$ cat src/rtl/lfsr_checker_sat_counter.sv
// Saturating up-counter with synchronous clear and asynchronous reset.
module sat_counter #(
  parameter int W = 16
) (
  input  logic         clk,
  input  logic         reset,
  input  logic         inc,
  input  logic         clr,
  output logic [W-1:0] count
);

  always_ff @(posedge clk or posedge reset) begin
    if (reset) begin
      count <= '0;
    end else if (clr) begin
      count <= '0;
    end else if (inc && (count != '1)) begin
      count <= count + 1'b1;
    end
  end

endmodule

$ cat config.mk
export PLATFORM = ihp-sg13g2
export DESIGN_NAME = sat_counter
export DESIGN_NICKNAME = d
export VERILOG_FILES = /design/src/rtl/lfsr_checker_sat_counter.sv
export SDC_FILE = /design/constraint.sdc
export NUM_CORES = 1
export LEC_CHECK = 0
export BUFFER_PORTS_ARGS = -buffer_cell sg13g2_buf_2
export CAP_MARGIN = 10
export CORE_AREA = 18 18 81 84
export DETAILED_ROUTE_END_ITERATION = 12
export DIE_AREA = 0 0 99 102
export PLACE_DENSITY = 0.74
export SLEW_MARGIN = 20
export SYNTH_ARGS = -nofsm -noshare
export SYNTH_HDL_FRONTEND = slang
export SYNTH_SLANG_ARGS = --single-unit
$ cat constraint.sdc
create_clock -name clk -period 1.28 [get_ports clk]
set_input_delay 0.064 -clock clk [delete_from_list [all_inputs] [get_ports clk]]
set_output_delay 0.064 -clock clk [all_outputs]
set_load 0.05 [all_outputs]
==> impl_metrics.json, run 1 <==
{
  "status": "complete, no violations",
  "ys_seq_area_share_pct": 50.17,
  "synth_cell_types": 18,
  "cts.sinks": 16,
  "fin_nets": 136,
  "fin_skew_ns": 0.005634,
  "tightest_slew_ns": 0.2479,
  "switching_share_pct": 14.88,
  "critPathLaunchType": "flop",
  "crit_type": "reg -> reg",
  "maxSlewHeadroom_pct": 90.11,
  "regMostFlops": "count",
  "wl_metal2_um": 1713,
  "viasPerCell": 6.385,
  "drt-initial-drc-count": 120,
  "synth_area_um2": 1562,
  "cp_max_fo": 6,
  "drive_gt1_share_pct": 22.31,
  "drt_drc_violations_left": 0,
  "clock_path_buffers": 2,
  "io_buffers": 19,
  "leakagePower_nw": 139.7,
  "cts_tree": "done",
  "ioPinCount": 20,
  "multi_input_area_um2": 718.5,
  "grt_pass1_vias": 791,
  "drv_cap": 0,
  "dp_cells": 120,
  "p_clk_share_pct": 20.1,
  "power.total_mw": 0.8994,
  "power.internal_mw": 0.7654,
  "initial_utilization_pct": 38.96,
  "die_w_um": 99,
  "die-area_um2": 10100,
  "synth_cells": 97,
  "cp.arrival_ns": 1.21,
  "drtPass1Iterations": 4,
  "ys_warn_count": 1,
  "die_y_um": 102,
  "cts.clk_slew.worst_paths_ns": 0.05,
  "top_regs": "count (16)",
  "grt_pass1_wl_um": 4780,
  "hold_buffers": 0,
  "wl_metal4_um": 112,
  "clk_latency_ns": 0.19,
  "num-fill-cells": 252,
  "h-tree-depth": 2,
  "pwr-share-seq_pct": 76.0,
  "syn_nets": 101,
  "fin_crit_ns": 1.169,
  "fin_crit_sh_pct": 91.30,
  "grt_max_degree": 9,
  "top_layer_used": "Metal4",
  "ctsResizeCount": 0,
  "grt_overflow": 0,
  "final_area_um2": 1849,
  "hold_violations": 0,
  "wl_per_cell_um": 23.28,
  "antenna_cells": 0,
  "clock.fmax_ghz": 0.8557,
  "worstPathRequired_ns": 1.32,
  "wl_metal3_um": 1199,
  "peakVddDrop_uv": 2314,
  "vias": 830,
  "place_area_um2": 1764,
  "final-setup-viol-count": 0,
  "power.density_nw_per_um2": 486.5,
  "pwr-share-comb_pct": 3.9,
  "routed_wl_um": 3026,
  "drv_fanout": 0,
  "syn_to_final_growth_pct": 18.35,
  "cts-root-buf": "buf_2",
  "ant_nets": 0,
  "ys_ff_latch": 16,
  "min_path_type": "in -> reg",
  "rsz0062_at_grt": "true",
  "hpwl_um": 2340,
  "finalHoldWorstSlack_ns": 0.03464,
  "avgSynthCellArea_um2": 16.11,
  "coreArea_um2": 4010,
  "taps": 0,
  "final_core_util_pct": 46.11,
  "p_sw_mw": 0.1339,
  "seq_area_um2": 783.8,
  "slew_viol_final": 0,
  "gp_congestion": 0.4796,
  "end_kind": "flop",
  "rows": 17,
  "antenna_found_initial": 0,
  "cts_made_buffers": 5,
  "track_usage_pct": 4.516,
  "fin_cells": 130,
  "largest_register_ffs": 16
}
[cells by family after synthesis]
group | after synthesis | share of synthesized area (%)
AND/OR/NAND/NOR | 53 | 33.45
flip-flops | 16 | 50.17
AO/OA/AOI/OAI | 15 | 9.059
buffers and inverters | 10 | 3.833
multiplexers | 3 | 3.484
[cells in the final DEF, fill, tap and decap left out]
cell / synthesis / final
buf_2: 0 / 26
dfrbpq_1: 16 / 16
nor3_1: 15 / 15
a21oi_1: 12 / 12
nor2_1: 10 / 10
buf_1: 3 / 10
inv_1: 7 / 7
nand4_1: 5 / 5
nand3_1: 5 / 5
nand2_1: 5 / 5
nor2b_1: 4 / 4
and4_1: 3 / 3
mux2_1: 3 / 3
and3_1: 2 / 2
o21ai_1: 2 / 2
nor4_2: 2 / 2
or4_2: 1 / 1
nand3b_1: 1 / 1
a221oi_1: 1 / 1
[repair_timing]
action | in CTS | in global routing
setup buffers | 0 | 5
hold endpoints to repair | 0 | 0
endpoints found under the setup margin | 0 | 5
[synth_stat cells]
cell,n,area (um^2)
o21ai_1,2,18.14
nor2_1,10,72.58
and4_1,3,43.55
buf_1,3,21.77
inv_1,7,38.10
or4_2,1,16.33
mux2_1,3,54.43
dfrbpq_1,16,783.8
nor3_1,15,136.1
nor4_2,2,43.55
nand4_1,5,54.43
nand3b_1,1,12.70
nand3_1,5,45.36
and3_1,2,25.40
nand2_1,5,36.29
a21oi_1,12,108.9
nor2b_1,4,36.29
a221oi_1,1,14.52
[worst max-delay path, stage by stage (launching register included)]
cell and delay, ns:
dfrbpq_1 0.22, nand3_1 0.25, nor4_2 0.27, nand3_1 0.13, a221oi_1 0.16
[routing by layer]
layer   vias to the layer above  GRT usage (%)
Metal1                      433              -
Metal2                      371          12.55
Metal3                       26          6.169
Metal4                        0              0
Metal5                        -              0
[power groups by stage]
stage / logic (mW) / registers (mW) / clock network, mW
finish: 0.0351 / 0.684 / 0.181
floorplan: 0.0142 / 0.700 / 0
global route: 0.0388 / 0.683 / 0.205
global placement: 0.0347 / 0.693 / 0
detailed placement: 0.0357 / 0.693 / 0
CTS: 0.0356 / 0.683 / 0.186
[layout make-up]
class	instances	area share (%)
timing repair buffer	31	14.23
inverter	7	2.061
multi-input combinational	71	38.86
clock buffer	5	2.453
sequential	16	42.39
[worst paths after layout]
kind                            from         to  slack (ns)  cells after the start
min in group asynchronous      reset   count[8]        0.33                      3
max in group asynchronous      reset   count[2]        0.92                      3
hold / removal                   clr   count[6]        0.03                      2
setup / recovery            count[8]  count[14]        0.11                      4
hold reg to reg            count[15]  count[15]        0.32                      2
setup reg to reg            count[8]  count[14]        0.11                      4
[per-stage QoR]
stage	setup WS, ns	setup TNS [ns]
after floorplan	0.02266	0
after global placement	0.1411	0
after detailed placement	0.09326	0
after CTS	0.06176	0
after global routing	-0.02754	-0.02754
final	0.1114	0
(Power assumes the default switching activity.)
==> inputs of run 2 (changes only) <==
clock period = 1.16 ns   (was 1.28 ns; I/O delays follow)
==> run 2 against run 1 <==
Effect of this change: via count shrank 0.96%; worst hold slack worse by 0.0011 ns; count of clock-buffer cells in the layout increased by 3; critical path type unchanged; largest power group unchanged; highest routed layer unchanged.
==> impl_metrics.json, run 2 (same netlist as run 1, synthesis figures left out) <==
{
  "fin_nets": 138,
  "peakVddDrop_uv": 3703,
  "crit_type": "reg -> reg",
  "p_sw_mw": 0.1599,
  "power.internal_mw": 0.8759,
  "p_clk_share_pct": 23.2,
  "viasPerCell": 6.089,
  "ant_nets": 0,
  "cp_max_fo": 5,
  "grt_overflow": 0,
  "io_buffers": 19,
  "ff2ff_path_depth": 5,
  "slew_viol_final": 0,
  "wl_per_cell_um": 21.75,
  "syn_to_final_growth_pct": 22.07,
  "status": "complete, no violations",
  "place_area_um2": 1800,
  "grt_max_degree": 9,
  "fin_skew_ns": 0.008022,
  "fin_crit_ns": 1.095,
  "coreArea_um2": 4010,
  "clk_latency_ns": 0.18,
  "r2r_end": "count[11]",
  "pwr-share-seq_pct": 73.0,
  "drv_cap": 0,
  "track_usage_pct": 4.412,
  "hold_path_end": "count[6]",
  "drt_drc_violations_left": 0,
  "drive_gt1_share_pct": 30.37,
  "end_kind": "flop",
  "hpwl_um": 2243,
  "clock_path_buffers": 2,
  "die_y_um": 102,
  "finalHoldWorstSlack_ns": 0.03357,
  "switching_share_pct": 15.43,
  "hp-start": "clr",
  "r2r_start": "count[4]",
  "min_path_type": "in -> reg",
  "die-area_um2": 10100,
  "grt_pass1_wl_um": 4845,
  "tightest_slew_ns": 0.2308,
  "power.density_nw_per_um2": 543.2,
  "routed_wl_um": 2936,
  "drtPass1Iterations": 4,
  "cts_tree": "done",
  "vias": 822,
  "drv_fanout": 0,
  "cts-root-buf": "buf_2",
  "pwr-share-comb_pct": 3.7,
  "hold_buffers": 0,
  "final-setup-viol-count": 0,
  "rows": 17,
  "clock.fmax_ghz": 0.9136,
  "die_w_um": 99,
  "initial_utilization_pct": 38.96,
  "worstPathRequired_ns": 1.23,
  "drt-initial-drc-count": 79,
  "cts.clk_slew.worst_paths_ns": 0.05,
  "h-tree-depth": 2,
  "gp_congestion": 0.4697,
  "ctsResizeCount": 0,
  "taps": 0,
  "fin_crit_sh_pct": 94.36,
  "hold_violations": 0,
  "layout_common_cells": "buf_2 (26), nor3_1 (15), buf_1 (15), a21oi_1 (12), dfrbpq_2 (12)",
  "cp.arrival_ns": 1.16,
  "hold_path_depth": 2,
  "largest_register_ffs": 16,
  "final_area_um2": 1907,
  "antenna_cells": 0,
  "leakagePower_nw": 138.8,
  "critPathLaunchType": "flop",
  "ioPinCount": 20,
  "rrSetupSlack_ns": 0.07,
  "regMostFlops": "count",
  "setup_ws_ns": 0.06544,
  "top_regs": "count (16)",
  "cts_made_buffers": 5,
  "place_ws_ns": 0.004759,
  "cts.sinks": 16,
  "rsz0062_at_grt": "true",
  "layout_commonest_cell": "buf_2",
  "antenna_found_initial": 0,
  "grt_pass1_vias": 796,
  "maxSlewHeadroom_pct": 90.79
}
run 2: changes by cell type in the layout (fill, tap and decap cells not counted), sizes merged:
cell	before	now
buf	36	41
run 2: timing repair:
action,4_1_cts,5_1_grt
setup endpoints to repair,1,9
pin swaps,1,5
setup buffers,0,5
run 2: how the worst max path moves through the flow:
stage	startpoint	endpoint	slack, ns
final	count[4]	count[11]	0.07
after CTS	count[5]	count[14]	0.01
after global placement	count[2]	count[14]	0.06
after detailed placement	count[2]	count[14]	0.005
after floorplan	count[6]	count[14]	-0.02
after global routing	count[2]	count[11]	-0.03
run 2: final cells by class:
type / count / area, um^2
multi-input cells: 71 / 718.5
fillers: 245 / 2103
flip-flops and latches: 16 / 805.6
clock buffers: 8 / 67.13
repair buffers: 33 / 277.6
inverters: 7 / 38.10
run 2: power groups by stage:
stage	clock network (mW)	logic (mW)	registers (mW)
floorplan	0	0.0156	0.776
global placement	0	0.0380	0.768
detailed placement	0	0.0393	0.768
CTS	0.248	0.0394	0.756
global route	0.271	0.0432	0.755
finish	0.240	0.0388	0.757
run 2: per-stage QoR:
stage	setup TNS [ns]	power, mW	instances	util, %
2_1_floorplan	-0.02433	0.7914	97	-
3_3_place_gp	0	0.8057	122	44.89
3_5_place_dp	0	0.8073	122	44.89
4_1_cts	0	1.044	130	46.56
5_1_grt	-0.09505	1.069	135	47.56
6_report	0	1.036	135	47.56
run 2: per-layer routing:
layer   GRT usage (%)  vias to the layer above  wire [um]
Metal1              -                      438          -
Metal2          11.19                      375       1667
Metal3          6.875                        9       1221
Metal4              0                        0         47
Metal5              0                        -          0
run 2: worst max-delay path, cell delays in order, from the launching register on:
cell      delay [ns]
dfrbpq_2        0.22
nand4_1         0.23
buf_1           0.12
nor3_1          0.17
and4_1          0.20
nor3_1          0.04
==> inputs of run 3 (changes only) <==
--- a/config.mk
+++ b/config.mk
@@ -8,8 +8,7 @@
 export BUFFER_PORTS_ARGS = -buffer_cell sg13g2_buf_2
 export CAP_MARGIN = 10
-export CORE_AREA = 18 18 81 84
+export CORE_UTILIZATION = 35
 export DETAILED_ROUTE_END_ITERATION = 12
-export DIE_AREA = 0 0 99 102
-export PLACE_DENSITY = 0.74
+export PLACE_DENSITY = 0.68
 export SLEW_MARGIN = 20
 export SYNTH_ARGS = -nofsm -noshare
==> constraint.sdc (replaced) <==
create_clock -name clk -period 1.16 [get_ports clk]
set_input_delay 0 -clock clk [delete_from_list [all_inputs] [get_ports clk]]
set_output_delay 0 -clock clk [all_outputs]
set_load 0.05 [all_outputs]
==> run 3 against run 2 <==
Effect of this change: first-iteration DRC count decreased by 5.1%; critical path depth up 1; maximum frequency decreased by 0.45%; largest cell class unchanged; sequential cell count did not move; combinational power is 10% higher; total power is 0.84% lower; core utilization down 1.6 points; setup slack lost 0.0049 ns.
==> impl_metrics.json, run 3 (same netlist as run 1, synthesis figures left out) <==
{
  "fin_crit_ns": 1.099,
  "drive_gt1_share_pct": 31.65,
  "grt_util_metal4_pct": 0.1879,
  "regMostFlops": "count",
  "routed_wl_um": 3319,
  "worstPathCellList": "and4_1 -> nand3_1 -> buf_4 -> buf_1 -> nor2_1 -> mux2_1",
  "fin_skew_ns": 0.01399,
  "final_area_um2": 1958,
  "antenna_found_initial": 0,
  "largest_register_ffs": 16,
  "critPathLaunchType": "flop",
  "wl_per_cell_um": 23.88,
  "ant_nets": 0,
  "worstPathRequired_ns": 1.23,
  "hold_buffers": 0,
  "cp.arrival_ns": 1.17,
  "slew_viol_final": 0,
  "fin_nets": 143,
  "fin_crit_sh_pct": 94.78,
  "grt_overflow": 0,
  "pwr-share-seq_pct": 73.5,
  "crit_type": "reg -> reg",
  "p_sw_mw": 0.1598,
  "drv_fanout": 0,
  "gr-usage-metal3_pct": 6.201,
  "switching_share_pct": 15.55,
  "power.internal_mw": 0.8673,
  "io_buffers": 19,
  "grt_most_used_layer": "Metal2",
  "clock_path_buffers": 2,
  "drtPass1Iterations": 4,
  "cts.clk_slew.worst_paths_ns": 0.06,
  "clock.fmax_ghz": 0.9095,
  "final-setup-viol-count": 0,
  "ioPinCount": 20,
  "syn_to_final_growth_pct": 25.32,
  "grt_pass1_vias": 798,
  "cts.sinks": 16,
  "taps": 0,
  "h-tree-depth": 2,
  "finalHoldWorstSlack_ns": 0.03436,
  "drv_cap": 0,
  "coreArea_um2": 4257,
  "antenna_cells": 0,
  "peakVddDrop_uv": 4146,
  "use_metal2_pct": 13.62,
  "end_kind": "flop",
  "layout_commonest_cell": "buf_2",
  "pwr-share-comb_pct": 4.2,
  "drt-initial-drc-count": 75,
  "hpwl_um": 2399,
  "cts_tree": "done",
  "rows": 17,
  "power.density_nw_per_um2": 524.7,
  "cts_made_buffers": 5,
  "cp_max_fo": 6,
  "gp_congestion": 0.4867,
  "rsz0062_at_grt": "false",
  "power.total_mw": 1.027,
  "min_path_type": "in -> async",
  "die-area_um2": 10370,
  "clk_latency_ns": 0.19,
  "fin_cells": 139,
  "place_area_um2": 1807,
  "grt_pass1_wl_um": 5212,
  "die_y_um": 101.8,
  "crit_slowest_cell": "dfrbpq_2",
  "dp_cells": 123,
  "layout_common_cells": "buf_2 (26), buf_1 (17), nor3_1 (14), a21oi_1 (12), dfrbpq_2 (12)",
  "vias": 853,
  "top_regs": "count (16)",
  "track_usage_pct": 4.727,
  "viasPerCell": 6.137,
  "status": "complete, no violations",
  "leakagePower_nw": 149.1,
  "maxSlewHeadroom_pct": 88.51,
  "cts-root-buf": "buf_2",
  "initial_utilization_pct": 36.70,
  "die_w_um": 101.8,
  "grt_max_degree": 9,
  "p_clk_share_pct": 22.3,
  "drt_drc_violations_left": 0,
  "hold_violations": 0,
  "tightest_slew_ns": 0.2881,
  "cp_slowest_stage_delay_ns": 0.23
}
run 3: cell count changes in the layout (fill, tap and decap cells not counted):
cell,before,now
nor3_2,0,1
nor3_1,15,14
buf_4,0,2
buf_1,15,17
run 3: timing repair:
item | in CTS | in global routing
pin swaps | 1 | 7
gates cloned | 0 | 0
gates resized for setup | 0 | 2
setup buffers | 2 | 7
endpoints found under the setup margin | 1 | 12
run 3: power groups by stage:
stage / combinational, mW / clock [mW] / sequential [mW]
after floorplan: 0.0156 / 0 / 0.776
after global placement: 0.0389 / 0 / 0.768
after detailed placement: 0.0407 / 0 / 0.767
after CTS: 0.0407 / 0.237 / 0.756
after global routing: 0.0467 / 0.259 / 0.754
final: 0.0427 / 0.229 / 0.755
run 3: final timing paths:
kind | start | to | slack, ns | cells after the start
min in group clk | inc | count[0] | 0.04 | 3
max | count[3] | count[7] | 0.06 | 6
max in group asynchronous | reset | count[2] | 0.82 | 3
min reg2reg | count[1] | count[1] | 0.33 | 2
max reg2reg | count[3] | count[7] | 0.06 | 6
min | reset | count[11] | 0.03 | 2
run 3: layer usage:
metal   wire, um  vias to the layer above
Metal5         0                        -
Metal4       106                        0
Metal3      1272                       20
Metal2      1940                      386
Metal1         -                      447
run 3: through the flow:
step                      worst slack (ns)  TNS [ns]  util (%)
after floorplan                   -0.02433  -0.02433         -
after global placement             0.06371         0     42.46
after detailed placement           0.01378         0     42.46
after CTS                          0.01692         0     44.20
after global routing             0.0001271         0     45.99
final                              0.06052         0     45.99
run 3: cell type report:
| class | count | area [um^2] |
|---|---|---|
| fill | 277 | 2299 |
| sequential | 16 | 805.6 |
| inverter | 7 | 38.10 |
| clock buffer | 7 | 59.88 |
| multi-input combinational | 71 | 725.8 |
| timing repair buffer | 38 | 328.4 |
run 3: worst max-delay path: cells and delay by family, from the launching register on:
kind,cells,cell delay [ns]
flip-flops,1,0.23
AND/OR/NAND/NOR,3,0.40
buffers and inverters,2,0.17
multiplexers,1,0.18
